$ cat src/rtl/debug_responder.sv
// debug_responder: byte-oriented debug monitor for a pipelined CPU.
// Commands arrive one byte at a time. The block answers with register, latch
// or PC dumps, loads programs into instruction memory and controls the CPU
// clock enable, run/step mode and reset.
//
// Optional feature: define DEBUG_RESP_TIMEOUT_EN to abort a stalled program
// load after TIMEOUT_CYCLES quiet cycles and reply 'E'.
//
// Handshakes:
//   rx: i_rx_valid is a one-cycle pulse with no backpressure. A byte is
//       consumed only in IDLE, LOAD_CNT or LOAD_DATA; in any other state it
//       is dropped.
//   tx: o_tx_start is a one-cycle request. o_tx_data is stable from that cycle
//       until i_tx_done. The next request comes exactly one cycle after
//       i_tx_done.
//
// Ports:
//   i_clk, i_rst                    clock, async active-high reset
//   i_rx_data/i_rx_valid            received command/data byte
//   o_tx_data/o_tx_start/i_tx_done  transmit byte interface
//   o_imem_we/addr/wdata            instruction-memory write port
//   o_reg_addr/i_reg_data           register-file read port (comb read)
//   i_pc, i_if_id .. i_mem_wb       CPU state to dump
//   o_cpu_en/o_step_mode/o_cpu_rst  CPU run control
module debug_responder #(
  parameter int ADDR_WIDTH      = 6,
  parameter int MAX_INSTRUCTION = 64,
  parameter int TIMEOUT_CYCLES  = 1000000
) (
  input  logic                  i_clk,
  input  logic                  i_rst,
  input  logic [7:0]            i_rx_data,
  input  logic                  i_rx_valid,
  output logic [7:0]            o_tx_data,
  output logic                  o_tx_start,
  input  logic                  i_tx_done,
  output logic                  o_imem_we,
  output logic [ADDR_WIDTH-1:0] o_imem_addr,
  output logic [31:0]           o_imem_wdata,
  output logic [4:0]            o_reg_addr,
  input  logic [31:0]           i_reg_data,
  input  logic [31:0]           i_pc,
  input  logic [63:0]           i_if_id,
  input  logic [128:0]          i_id_ex,
  input  logic [77:0]           i_ex_mem,
  input  logic [71:0]           i_mem_wb,
  output logic                  o_cpu_en,
  output logic                  o_step_mode,
  output logic                  o_cpu_rst
);

  typedef enum logic [2:0] {
    IDLE, LOAD_CNT, LOAD_DATA, TX_BYTE, TX_WAIT, TX_READY
  } state_t;

  state_t       state, state_next;
  logic [135:0] shreg;        // remaining bytes of the snapshot, LSB first
  logic [135:0] snap;
  logic [7:0]   snap_len, tx_len, byte_idx;
  logic         is_send_cmd, tx_regs, last_q, started;
  logic [7:0]   load_n, words_done;
  logic [1:0]   byte_cnt;
  logic         n_too_big, load_done, reply_err, timeout_hit;

  // Start pulses come straight from the state so they are single-cycle and
  // can never coincide with o_imem_we (only asserted in LOAD_DATA).
  assign o_tx_start = (state == TX_BYTE) || (state == TX_READY);
  // byte_idx is 0 in IDLE, so register 0 is presented when 0x01 is decoded.
  assign o_reg_addr = byte_idx[6:2];

  assign n_too_big = 32'(i_rx_data) > 32'(MAX_INSTRUCTION);
  assign load_done = (state == LOAD_DATA) && o_imem_we && (words_done + 8'd1 == load_n);
  assign reply_err = ((state == LOAD_CNT) && i_rx_valid && (i_rx_data != 8'h00)) ||
                     (timeout_hit && !load_done);

  // Snapshot source and length for the send commands, zero-extended to bytes.
  always_comb begin
    snap        = '0;
    snap_len    = 8'd0;
    is_send_cmd = 1'b0;
    case (i_rx_data)
      8'h01: begin snap_len = 8'd128; is_send_cmd = 1'b1; end
      8'h02: begin snap = {72'd0, i_if_id};   snap_len = 8'd8;  is_send_cmd = 1'b1; end
      8'h03: begin snap = {7'd0, i_id_ex};    snap_len = 8'd17; is_send_cmd = 1'b1; end
      8'h04: begin snap = {58'd0, i_ex_mem};  snap_len = 8'd10; is_send_cmd = 1'b1; end
      8'h05: begin snap = {64'd0, i_mem_wb};  snap_len = 8'd9;  is_send_cmd = 1'b1; end
      8'h0B: begin snap = {104'd0, i_pc};     snap_len = 8'd4;  is_send_cmd = 1'b1; end
      default: ;
    endcase
  end

`ifdef DEBUG_RESP_TIMEOUT_EN
  localparam int TO_W = $clog2(TIMEOUT_CYCLES + 1);
  logic [TO_W-1:0] quiet_cnt;
  logic            in_load;

  assign in_load     = (state == LOAD_CNT) || (state == LOAD_DATA);
  assign timeout_hit = in_load && !i_rx_valid && (quiet_cnt == TO_W'(TIMEOUT_CYCLES - 1));

  always_ff @(posedge i_clk or posedge i_rst) begin
    if (i_rst)                      quiet_cnt <= '0;
    else if (!in_load || i_rx_valid) quiet_cnt <= '0;
    else                            quiet_cnt <= quiet_cnt + TO_W'(1);
  end
`else
  logic timeout_cfg_unused;
  assign timeout_hit        = 1'b0;
  assign timeout_cfg_unused = (TIMEOUT_CYCLES > 0);
`endif

  always_ff @(posedge i_clk or posedge i_rst) begin
    if (i_rst) state <= IDLE;
    else       state <= state_next;
  end

  always_comb begin
    state_next = state;
    case (state)
      IDLE: begin
        if (i_rx_valid) begin
          if (is_send_cmd)              state_next = TX_BYTE;
          else if (i_rx_data == 8'h07)  state_next = LOAD_CNT;
          else if (i_rx_data == 8'h0D)  state_next = TX_READY;
        end
      end
      LOAD_CNT: begin
        if (timeout_hit)
          state_next = TX_READY;
        else if (i_rx_valid)
          state_next = ((i_rx_data == 8'h00) || n_too_big) ? TX_READY : LOAD_DATA;
      end
      LOAD_DATA: if (load_done || timeout_hit) state_next = TX_READY;
      TX_BYTE:   state_next = TX_WAIT;
      TX_WAIT: begin
        if (i_tx_done) begin
          if (last_q)                  state_next = IDLE;
          else if (byte_idx == tx_len) state_next = TX_READY;
          else                         state_next = TX_BYTE;
        end
      end
      TX_READY:  state_next = TX_WAIT;
      default:   state_next = IDLE;
    endcase
  end

  always_ff @(posedge i_clk or posedge i_rst) begin
    if (i_rst) begin
      o_tx_data    <= 8'd0;
      o_imem_we    <= 1'b0;
      o_imem_addr  <= '0;
      o_imem_wdata <= 32'd0;
      o_cpu_en     <= 1'b0;
      o_step_mode  <= 1'b0;
      o_cpu_rst    <= 1'b0;
      shreg        <= '0;
      tx_len       <= 8'd0;
      byte_idx     <= 8'd0;
      tx_regs      <= 1'b0;
      last_q       <= 1'b0;
      started      <= 1'b0;
      load_n       <= 8'd0;
      words_done   <= 8'd0;
      byte_cnt     <= 2'd0;
    end else begin
      o_cpu_rst <= 1'b0;
      o_imem_we <= 1'b0;
      // In step mode the enable is only ever a one-cycle pulse.
      if (o_step_mode && o_cpu_en) o_cpu_en <= 1'b0;
      if (o_imem_we) begin
        o_imem_addr <= o_imem_addr + ADDR_WIDTH'(1);
        words_done  <= words_done + 8'd1;
      end

      case (state)
        IDLE: begin
          if (i_rx_valid) begin
            if (is_send_cmd) begin
              tx_len   <= snap_len;
              tx_regs  <= (i_rx_data == 8'h01);
              byte_idx <= 8'd1;
              if (i_rx_data == 8'h01) begin
                o_tx_data <= i_reg_data[7:0];
                shreg     <= {112'd0, i_reg_data[31:8]};
              end else begin
                o_tx_data <= snap[7:0];
                shreg     <= {8'd0, snap[135:8]};
              end
            end
            case (i_rx_data)
              8'h08: begin
                o_step_mode <= 1'b0;
                if (started) o_cpu_en <= 1'b1;
              end
              8'h09: begin
                o_step_mode <= 1'b1;
                o_cpu_en    <= 1'b0;
              end
              8'h0A: if (o_step_mode) o_cpu_en <= 1'b1;
              8'h0D: begin
                o_cpu_rst <= 1'b1;
                started   <= 1'b1;
                o_cpu_en  <= !o_step_mode;
              end
              default: ;
            endcase
          end
        end
        LOAD_CNT: begin
          if (i_rx_valid && (state_next == LOAD_DATA)) begin
            load_n      <= i_rx_data;
            o_cpu_en    <= 1'b0;
            o_imem_addr <= '0;
            words_done  <= 8'd0;
            byte_cnt    <= 2'd0;
          end
        end
        LOAD_DATA: begin
          if (i_rx_valid) begin
            o_imem_wdata <= {i_rx_data, o_imem_wdata[31:8]};
            byte_cnt     <= byte_cnt + 2'd1;
            if (byte_cnt == 2'd3) o_imem_we <= 1'b1;
          end
        end
        TX_WAIT: begin
          if (i_tx_done) begin
            if (last_q) begin
              last_q   <= 1'b0;
              byte_idx <= 8'd0;
              tx_regs  <= 1'b0;
            end else if (byte_idx != tx_len) begin
              byte_idx <= byte_idx + 8'd1;
              // First byte of each register: fresh read with o_reg_addr = k.
              if (tx_regs && (byte_idx[1:0] == 2'd0)) begin
                o_tx_data <= i_reg_data[7:0];
                shreg     <= {112'd0, i_reg_data[31:8]};
              end else begin
                o_tx_data <= shreg[7:0];
                shreg     <= {8'd0, shreg[135:8]};
              end
            end
          end
        end
        default: ;
      endcase

      // Every reply ends with a single status byte sent from TX_READY.
      if ((state_next == TX_READY) && (state != TX_READY)) begin
        last_q    <= 1'b1;
        o_tx_data <= reply_err ? 8'h45 : 8'h52;
      end
    end
  end

endmodule

$ cat config.mk
export PLATFORM = asap7
export DESIGN_NAME = debug_responder
export DESIGN_NICKNAME = d
export VERILOG_FILES = /design/src/rtl/debug_responder.sv
export SDC_FILE = /design/constraint.sdc
export NUM_CORES = 1
export LEC_CHECK = 0
export BUFFER_PORTS_ARGS = -buffer_cell BUFx4_ASAP7_75t_R
export CORE_MARGIN = 1.2
export CORE_UTILIZATION = 48
export CORNER = BC
export CTS_CLUSTER_SIZE = 16
export DETAILED_ROUTE_END_ITERATION = 7
export PLACE_DENSITY = 0.79
export SYNTH_ARGS = -nofsm -noshare
export SYNTH_HDL_FRONTEND = slang
export SYNTH_SLANG_ARGS = --single-unit
$ cat constraint.sdc
# times in ps, capacitances in fF
create_clock -name i_clk -period 430 [get_ports i_clk]
set_input_delay 21.5 -clock i_clk [delete_from_list [all_inputs] [get_ports i_clk]]
set_output_delay 21.5 -clock i_clk [all_outputs]
set_load 5 [all_outputs]
==> results of run 1 <==
[cells in the final DEF, fill, tap and decap left out, types with 16 or more instances in the layout]
master	n
AND3x1	22
OA21x2	139
AO221x1	107
AND2x2	28
NAND2x1	40
AO21x1	118
NOR2x1	55
DFFASRHQNx1	209
BUFx2	257
AO22x1	34
AO32x1	16
OA211x2	30
INVx1	179
TIEHIx1	209
AOI21x1	16
BUFx4	477
OR3x1	36
AO222x2	61
BUFx8	30
[logic make-up after synthesis]
kind of cell / share of synthesized area [%]
compound gates: 36.28
xor+xnor: 1.751
buf+inv: 9.568
flops: 41.20
other cells: 0.02274
simple gates: 11.18
[final timing paths]
| check | startpoint | endpoint | slack (ps) |
|---|---|---|---|
| min in group asynchronous | i_rst | shreg[90] | 10 |
| worst min-delay path | i_id_ex[61] | shreg[53] | 3 |
| worst max-delay path | state[1] | shreg[68] | 90 |
| worst min register to register | started | started | 38 |
| max in group asynchronous | i_rst | shreg[21] | 357 |
| worst max register to register | state[1] | shreg[68] | 90 |
[flip-flops by register name, summed over array words and instances, names as in the netlist, 2 cells and up]
name,flops
byte_cnt,2
byte_idx,8
load_n,8
o_imem_addr,6
o_imem_wdata,32
o_tx_data,8
shreg,121
state,3
tx_len,6
words_done,8
[repair_timing]
item,4_1_cts,5_1_grt
hold endpoints to repair,145,8
setup buffers,0,0
hold buffers,243,8
[worst max-delay path, delay by kind of cell, from the launching register on]
kind	cells	cell delay (ps)
and+or+nand+nor	4	117
buffers and inverters	3	70
DFF	1	59
AOI/OAI and AO/OA	2	51
[per-stage QoR]
step | setup slack [ps] | instance area (um^2)
3_5_place_dp | 117.5 | 246.4
2_1_floorplan | 12.72 | 201.4
3_3_place_gp | 123.3 | 246.4
4_1_cts | 101.9 | 270.1
6_report | 90.28 | 270.7
5_1_grt | 88.97 | 270.7
[area by class of cell]
type	instances	area share (%)
Clock buffer	39	2.213
Inverter	180	2.919
Multi-Input combinational cell	827	35.00
Sequential cell	209	29.27
Tap cell	146	1.573
Tie cell	209	3.377
Timing Repair Buffer	750	25.65
[per-layer routing]
metal	global-route usage (%)	up-vias	wire length (um)
M1	-	6508	-
M2	32.92	9771	1969
M3	27.38	1953	2848
M4	5.416	334	1014
M5	5.264	0	421
M6	0	0	0
M7	0	-	0
[power by group through the flow]
stage	Clock [W]	Combinational [W]	Sequential [W]
floorplan	0	0.000268	0.000658
global placement	0	0.000454	0.000665
detailed placement	0	0.000459	0.000666
CTS	0.000606	0.000498	0.000655
global route	0.000628	0.000520	0.000659
finish	0.000604	0.000502	0.000655
==> key figures, run 1 <==
Run status
  • Status: completed

STA
  • Crit path time final: around 340 ps
  • Max Fclk: between 2000 and 3000 MHz
  • Setup TNS: 0 ps
  • Worst Hold Slack: 2.627 ps
  • Skew final: approximately 5.8 ps
  • Final setup fails: 0
  • Worst rel slew slack: about a third
  • Measured slew at the worst slew-check pin: 209.9 ps
  • Fin. Hold Viols: 0
  • Tcrit/Tclk final: 79.01%
  • RSZ-0062 raised after global routing: no
  • Max Slew Vio Count: 0

Worst setup path
  • R2R cell count: 9
  • Slowest cell on the critical path: AND2x2
  • Crit path max fanout: 51
  • CP Launch Type: flip-flop
  • Crit path cell chain: NAND2x1 -> BUFx3 -> OR2x2 -> BUFx3 -> AND2x2 -> AO32x1 -> BUFx2 -> OR3x1 -> OA21x2
  • Critical Path AT: 396 ps
  • Critical path type: reg -> reg
  • Required arrival time at the worst endpoint: approximately 490 ps
  • Crit end category: flip-flop
  • Most used cell, CP: BUFx3
  • Worst stage delay on the critical path: between 60 and 70 ps

Logic synthesis
  • Top FF cell, synth: DFFASRHQNx1
  • Largest cells by area after synthesis: DFFASRHQNx1 41%, AO221x1 8.1%, OA21x2 7.4%, AO222x2 5.5%, AO21x1 5.4%
  • Flops & latches, synth: 209
  • Register area share after synthesis: 41.20%
  • Top cell type's share of synthesized area: 41.20%
  • Mapped Cells: between 1000 and 1500
  • Syn Std Cell Area: around 190 um^2
  • Count leader, synth: DFFASRHQNx1
  • Area leader, netlist: DFFASRHQNx1
  • YS warnings: 1
  • Fraction of registers with async set/reset: between 90% and 100%
  • Synth cell types: 37
  • Avg Inst Size Synth: between 0.1 and 0.15 um^2
  • Synth top cells by count: 209 x DFFASRHQNx1, 180 x INVx1, 139 x OA21x2, 122 x BUFx2, 118 x AO21x1

Power and ir drop
  • Power per Cell Area: ~6500 nW/um^2
  • Switching share of power: just under 30%
  • Total power: between 0.0015 and 0.002 W
  • Maximum VDD drop: 2.552 mV
  • Seq pwr share: a little under two fifths
  • Combinational share of power: between 20% and 30%
  • Clock power share: about 34%
  • Pleak: about 160 nW
  • Int Power: 0.001253 W
  • Sw Pwr: about 0.0005 W

Placed design
  • Placed instance count: approximately 2100
  • IO Port Bufs: about 470
  • Dpl hpwl: 4.551 mm
  • GPL Wtd Cong: ~0.59

Floorplanning
  • Width of the chip: ~22 um
  • Core ar.: between 300 and 400 um^2
  • Rows: 73
  • Die Span Y: approximately 22 um
  • Initial Util: slightly below 50%
  • IO Count: roughly 480
  • Die Area: approximately 500 um^2

Final layout
  • Finished Layout Cells: 2360
  • Multi-input gate area: 94.76 um^2
  • Fillers: 1916
  • Area Overhead vs Synth: 40.77%
  • N_diodes: 0
  • Ratio of cells with drive above 1 in the final layout: around 50%
  • Register area: about 80 um^2
  • Core Util, Final: 68.93%
  • Layout Nets: 2620

Detailed routing
  • DRT Pass-1 Iters: 4
  • Vias: around 19000
  • Starting DRT DRC Count: slightly below 700
  • Post-DR wirelength/cell: ~2.7 um
  • Post-DRT Antenna Nets: 0
  • Total Wirelength: ~6.3 mm
  • Vias per cell: about 8
  • DRC: 0

Global routing
  • First-pass GRT wire length: around 9.4 mm
  • Vias in the first global route: approximately 17000
  • All-Layer GR Usage: ~14%
  • Pin count of the biggest net entering global routing: 70
  • Overflow after GRT: 0

Run
  • Max_cap viols: 0

CTS
  • TritonCTS buffer count: 24
  • Clk sink count: between 200 and 250
  • Clock tree root buffer cell: BUFx4
  • CTS tree: built
  • Bufs on Longest Clock Path: 3
  • Post-CTS sizing: 0
  • Clock-pin transition on the worst setup and hold timing paths: ~13 ps
  • Total number of H-tree levels: 1
  • Latest clock arrival within the worst-skew pair: between 70 and 80 ps

Hold path
  • Hold Crit Class: in -> reg
  • Hold Path Stages: 4
(Power assumes the default switching activity.)
==> run 2, diff against run 1 <==
- ABC_AREA: default -> 1
- CORE_UTILIZATION: 48 -> 54
- PLACE_DENSITY: 0.79 -> 0.83
- clock period: 430 -> 333 ps (I/O delays scaled with it)
==> key figures, run 2 <==
Run status
  • Status: completed

Worst setup path
  • R2R cell count: 9
  • Critical Path AT: just over 400 ps
  • Crit end category: flip-flop
  • Flop2flop setup slack: roughly 0.31 ps
  • Required arrival time at the worst endpoint: between 400 and 500 ps
  • Worst Setup SP: state[2]
  • Crit path max fanout: roughly 110
  • CP Launch Type: flip-flop
  • FF-to-FF End: shreg[61]
  • Crit path to: shreg[61]
  • Worst r2r src: state[2]
  • Critical path type: reg -> reg

Logic synthesis
  • Flops & latches, synth: 209
  • YS warnings: 1
  • Top FF cell, synth: DFFASRHQNx1
  • Area leader, netlist: DFFASRHQNx1
  • Register area share after synthesis: between 30 and 40%
  • Synth top cells by count: 219 x AO21x1, 210 x INVx1, 209 x DFFASRHQNx1, 167 x AO32x1, 131 x AND2x2
  • Largest cells by area after synthesis: DFFASRHQNx1 38%, AO32x1 9.5%, AO21x1 9.3%, AND2x2 5.6%, INVx1 4.5%
  • Avg Inst Size Synth: between 0.1 and 0.15 um^2
  • Syn Std Cell Area: between 200 and 250 um^2
  • Synth cell types: 40
  • Fraction of registers with async set/reset: 100.0%
  • Top cell type's share of synthesized area: 38.45%
  • Count leader, synth: AO21x1
  • Mapped Cells: around 1600

STA
  • Max Fclk: around 3000 MHz
  • Worst rel slew slack: 33.57%
  • Fin. Hold Viols: 0
  • Max Slew Vio Count: 0
  • Measured slew at the worst slew-check pin: 212.6 ps
  • RSZ-0062 raised after global routing: no
  • Final setup fails: 0
  • Post-route setup slack: about 0.31 ps
  • Setup TNS: 0 ps
  • Crit path time final: between 300 and 400 ps
  • Skew final: 12.10 ps
  • Tcrit/Tclk final: between 90% and 100%

Floorplanning
  • Rows: ~70
  • Core ar.: 372.7 um^2
  • Die Span Y: ~22 um
  • Initial Util: between 50% and 60%
  • IO Count: roughly 480
  • Die Area: approximately 480 um^2
  • Width of the chip: approximately 22 um

CTS
  • TritonCTS buffer count: 25
  • Bufs on Longest Clock Path: 3
  • Post-CTS Setup Repair Bufs: 0
  • Post-CTS sizing: 0
  • CTS Hold Buffers Added: 320
  • Clock-pin transition on the worst setup and hold timing paths: between 10 and 15 ps
  • Total number of H-tree levels: 1
  • Clk sink count: 209
  • Clock tree root buffer cell: BUFx4
  • Latest clock arrival within the worst-skew pair: about 80 ps
  • CTS tree: built

Final layout
  • Largest registers: shreg x121, o_imem_wdata x32
  • Number of flip-flops under the largest register name: 121
  • Most frequent cells in the layout: 477 x BUFx4, 358 x BUFx2, 219 x AO21x1
  • Ratio of cells with drive above 1 in the final layout: 45.91%
  • N_diodes: 0
  • Layout Nets: between 2000 and 3000
  • Most common cell after layout, fill and taps aside: BUFx4
  • Area Overhead vs Synth: 41.85%
  • Biggest register: shreg

Detailed routing
  • Vias per cell: about 7.6
  • Vias: 20681
  • WL M2: approximately 1.9 mm
  • Post-DRT Antenna Nets: 0
  • DRT Pass-1 Iters: 5
  • Starting DRT DRC Count: 653
  • DRC: 0
  • Routed wl M4: 1.288 mm
  • Post-DR wirelength/cell: approximately 2.6 um
  • DR WL M3: 3.485 mm
  • Total Wirelength: 7.175 mm

Hold path
  • Hold Crit Class: in -> reg

Power and ir drop
  • Maximum VDD drop: approximately 6.2 mV
  • Power per Cell Area: around 14000 nW/um^2
  • Pleak: approximately 180 nW

Run
  • Max_cap viols: 0

Placed design
  • GPL Wtd Cong: ~0.6
  • Dpl hpwl: slightly below 5 mm
  • Pre-CTS setup slack: between 20 and 30 ps
  • IO Port Bufs: about 470

Global routing
  • Overflow after GRT: 0
  • Vias in the first global route: between 15000 and 20000
  • Pin count of the biggest net entering global routing: between 100 and 150
  • All-Layer GR Usage: 17.15%
  • First-pass GRT wire length: 10.51 mm
==> run 2: per-layer routing <==
layer | share of wire [%] | global-route usage, % | vias up
M1 | - | - | 7284
M2 | 26 | 34.14 | 10558
M3 | 49 | 35.33 | 2392
M4 | 18 | 7.559 | 431
M5 | 7.2 | 7.089 | 8
M6 | 0 | 0 | 8
M7 | 0.056 | 0.09360 | -
==> run 2: worst min path at each step <==
stage | start | end | slack, ps | depth (start not counted)
6_report | i_reg_data[9] | shreg[1] | 0.8 | 6
2_1_floorplan | i_rx_data[3] | o_imem_wdata[27] | 20 | 1
3_3_place_gp | started | started | 37 | 1
5_1_grt | i_id_ex[121] | shreg[113] | -0.01 | 6
3_5_place_dp | started | started | 38 | 1
4_1_cts | i_id_ex[125] | shreg[117] | 0.002 | 6
==> run 2: cell families (layout without fill, tap and decap cells) <==
| logic type | Yosys count | after routing | share of synthesized area (%) |
|---|---|---|---|
| AO/OA/AOI/OAI | 605 | 605 | 31.26 |
| flip-flops | 209 | 209 | 38.45 |
| AND/OR/NAND/NOR | 406 | 406 | 18.60 |
| XOR/XNOR | 21 | 21 | 1.642 |
| buffers and inverters | 351 | 1116 | 10.03 |
| other | 1 | 209 | 0.02123 |
==> run 2: critical path, stage by stage, from the launching register on <==
cell and delay (ps):
DFFASRHQNx1 50, NAND2x1 15, INVx1 13, AND3x1 38
OAI21x1 28, AO21x2 31, BUFx6f 31, AND2x2 43
AO21x1 16, BUFx2 14
==> run 2: cell type report <==
cell class	instances	area [um^2]
Inverter	218	9.842
Tap cell	142	4.141
Tie cell	209	9.142
Sequential cell	209	79.23
Timing Repair Buffer	852	77.26
Fill cell	1643	80.38
Multi-Input combinational cell	1032	106.2
Clock buffer	43	6.182
Clock inverter	3	0.2624
==> run 2: report_power, final <==
group / switching [W] / internal (W)
combinational: 0.00103 / 0.000993
clock: 0.000359 / 0.000462
sequential: 0.000221 / 0.00111
==> run 2: per-stage QoR <==
step	utilization (%)	cells	instance area (um^2)	hold WS, ps	total power (W)
5_1_grt	78.43	2708	292.3	-0.01241	0.004288
3_5_place_dp	69.91	2315	260.5	37.71	0.003230
3_3_place_gp	69.91	2315	260.5	37.14	0.003206
6_report	78.43	2708	292.3	0.7540	0.004177
4_1_cts	77.90	2681	290.3	0.001721	0.004144
2_1_floorplan	-	1801	215.2	19.57	0.002786
==> run 3, diff against run 2 <==
==> constraint.sdc (replaced) <==
# times in ps, capacitances in fF
create_clock -name i_clk -period 333 [get_ports i_clk]
set_input_delay 49.95 -clock i_clk [delete_from_list [all_inputs] [get_ports i_clk]]
set_output_delay 49.95 -clock i_clk [all_outputs]
set_load 5 [all_outputs]
==> key figures, run 3 (synthesis gave the netlist of run 2 again) <==
Run status
  • Status: complete, but fails checks
  • Failing checks: setup timing

STA
  • Crit path time final: about 330 ps
  • Max Slew Vio Count: 0
  • Max Fclk: around 3000 MHz
  • Fin. Hold Viols: 0
  • Skew final: between 7 and 8 ps
  • Final setup fails: 1
  • Worst rel slew slack: 4.301%
  • Tcrit/Tclk final: 100.0%
  • Measured slew at the worst slew-check pin: ~310 ps
  • Worst Hold Slack: ~1.7 ps
  • RSZ-0062 raised after global routing: no
  • Post-route setup slack: -0.01399 ps
  • Setup TNS: -0.01399 ps

Final layout
  • Fillers: slightly below 2000
  • Largest registers: shreg x121, o_imem_wdata x32
  • Most common cell after layout, fill and taps aside: BUFx4
  • N_diodes: 0
  • Biggest register: shreg
  • Number of flip-flops under the largest register name: between 100 and 150
  • Ratio of cells with drive above 1 in the final layout: between 30% and 40%
  • Layout Nets: between 2000 and 3000
  • Core Util, Final: 72.40%
  • Most frequent cells in the layout: 477 x BUFx4, 219 x AO21x1, 209 x DFFASRHQNx1, 209 x TIEHIx1, 208 x INVx1
  • Area Overhead vs Synth: 30.95%

Floorplanning
  • IO Count: ~480
  • Rows: slightly above 70
  • Core ar.: around 370 um^2
  • Die Span Y: about 22 um
  • Die Area: slightly below 500 um^2
  • Width of the chip: roughly 22 um
  • Initial Util: a little under three fifths

Global routing
  • Pin count of the biggest net entering global routing: roughly 120
  • Overflow after GRT: 0
  • First-pass GRT wire length: 9.635 mm
  • Vias in the first global route: roughly 18000
  • All-Layer GR Usage: 15.76%

Worst setup path
  • Crit path max fanout: between 100 and 150
  • Critical Path AT: between 300 and 400 ps
  • Critical path type: reg -> reg
  • Crit path cell chain: INVx1 -> AND3x2 -> INVx2 -> BUFx6f -> AO21x1 -> AOI21x1 -> OAI21x1 -> NAND2x1 -> NAND2x1 -> NAND2x2
  • CP Launch Type: flip-flop
  • Required arrival time at the worst endpoint: slightly below 400 ps
  • Worst stage delay on the critical path: approximately 50 ps
  • Slowest cell on the critical path: DFFASRHQNx1
  • Crit end category: flip-flop
  • Flop2flop setup slack: -0.01 ps
  • Most used cell, CP: NAND2x1

CTS
  • Clk sink count: about 210
  • TritonCTS buffer count: 25
  • Clock tree root buffer cell: BUFx4
  • Latest clock arrival within the worst-skew pair: about 75 ps
  • Total number of H-tree levels: 1
  • Clock-pin transition on the worst setup and hold timing paths: between 10 and 15 ps
  • CTS tree: built
  • Bufs on Longest Clock Path: 3
  • Post-CTS Setup Repair Bufs: 0

Hold path
  • Hold Crit Class: in -> async

Placed design
  • GPL Wtd Cong: roughly 0.62
  • Dpl hpwl: between 5 and 6 mm
  • Pre-CTS setup slack: roughly 22 ps
  • IO Port Bufs: 474

Power and ir drop
  • Seq pwr share: between 30% and 40%
  • Switching share of power: roughly two fifths
  • Int Power: around 0.0026 W
  • Pleak: between 150 and 200 nW
  • Maximum VDD drop: 6.676 mV
  • Power per Cell Area: 15290 nW/um^2
  • Combinational share of power: about 46%
  • Sw Pwr: 0.001574 W
  • Clock power share: 21.5%
  • Total power: 0.004124 W

Run
  • Max_cap viols: 0

Detailed routing
  • Vias per cell: 7.866
  • DRC: 0
  • Post-DRT Antenna Nets: 0
  • DRT Pass-1 Iters: 6
  • Total Wirelength: ~6.5 mm
  • Post-DR wirelength/cell: ~2.7 um
  • Vias: 18784
  • Starting DRT DRC Count: around 650
[run 3: cell count changes in the layout (fill, tap and decap cells not counted), moves of 2 or more]
cell,change
BUFx8,-2
BUFx2,-337
BUFx3,+10
BUFx12,+6
BUFx6f,+4
[run 3: timing repair]
item                                    CTS  global route
hold buffers                             12             4
endpoints found under the setup margin    0             2
gates resized for setup                   0             1
hold endpoints to repair                 18             5
[run 3: layout make-up]
cell class | instances | area, um^2 | share of cell area [%]
multi-input cells | 1032 | 106.2 | 39.38
flip-flops and latches | 209 | 79.23 | 29.36
repair buffers | 534 | 54.15 | 20.07
inverters | 218 | 9.842 | 3.647
tie cells | 209 | 9.142 | 3.388
clock buffers | 41 | 6.794 | 2.518
well taps | 142 | 4.141 | 1.535
clock inverters | 3 | 0.2770 | 0.1027
[run 3: worst paths after layout]
| check | start | to | cells past startpoint |
|---|---|---|---|
| max | state[2] | o_tx_data[0] | 10 |
| min | i_rst | shreg[114] | 3 |
| max reg2reg | state[2] | o_tx_data[0] | 10 |
| min reg2reg | started | started | 1 |
| max in group asynchronous | i_rst | o_imem_wdata[21] | 4 |
| min in group i_clk | i_rx_data[2] | load_n[2] | 2 |
[run 3: metal layers]
| metal | global-route usage [%] | vias to the layer above | wire length [um] |
|---|---|---|---|
| M7 | 0 | - | 0 |
| M6 | 0 | 14 | 3 |
| M5 | 6.131 | 18 | 458 |
| M4 | 7.840 | 360 | 1109 |
| M3 | 31.09 | 1842 | 3062 |
| M2 | 32.59 | 9904 | 1881 |
| M1 | - | 6646 | - |
[run 3: worst max-delay path: cells and delay by family (launching register included)]
family                 cells  cell delay [ps]
buffers and inverters      3               59
and+or+nand+nor            4               63
DFF                        1               50
AOI/OAI and AO/OA          3               67
[run 3: power groups by stage]
stage | combinational (W) | clock, W | sequential (W)
final | 0.00191 | 0.000887 | 0.00133
after global routing | 0.00198 | 0.000918 | 0.00134
after CTS | 0.00190 | 0.000887 | 0.00133
after detailed placement | 0.00189 | 0 | 0.00134
after global placement | 0.00187 | 0 | 0.00134
after floorplan | 0.00149 | 0 | 0.00130
[run 3: per-stage QoR]
stage / cell area [um^2] / std cells
CTS: 269.5 / 2384
floorplan: 215.2 / 1801
finish: 269.8 / 2388
global placement: 261.6 / 2328
detailed placement: 261.6 / 2328
global route: 269.8 / 2388
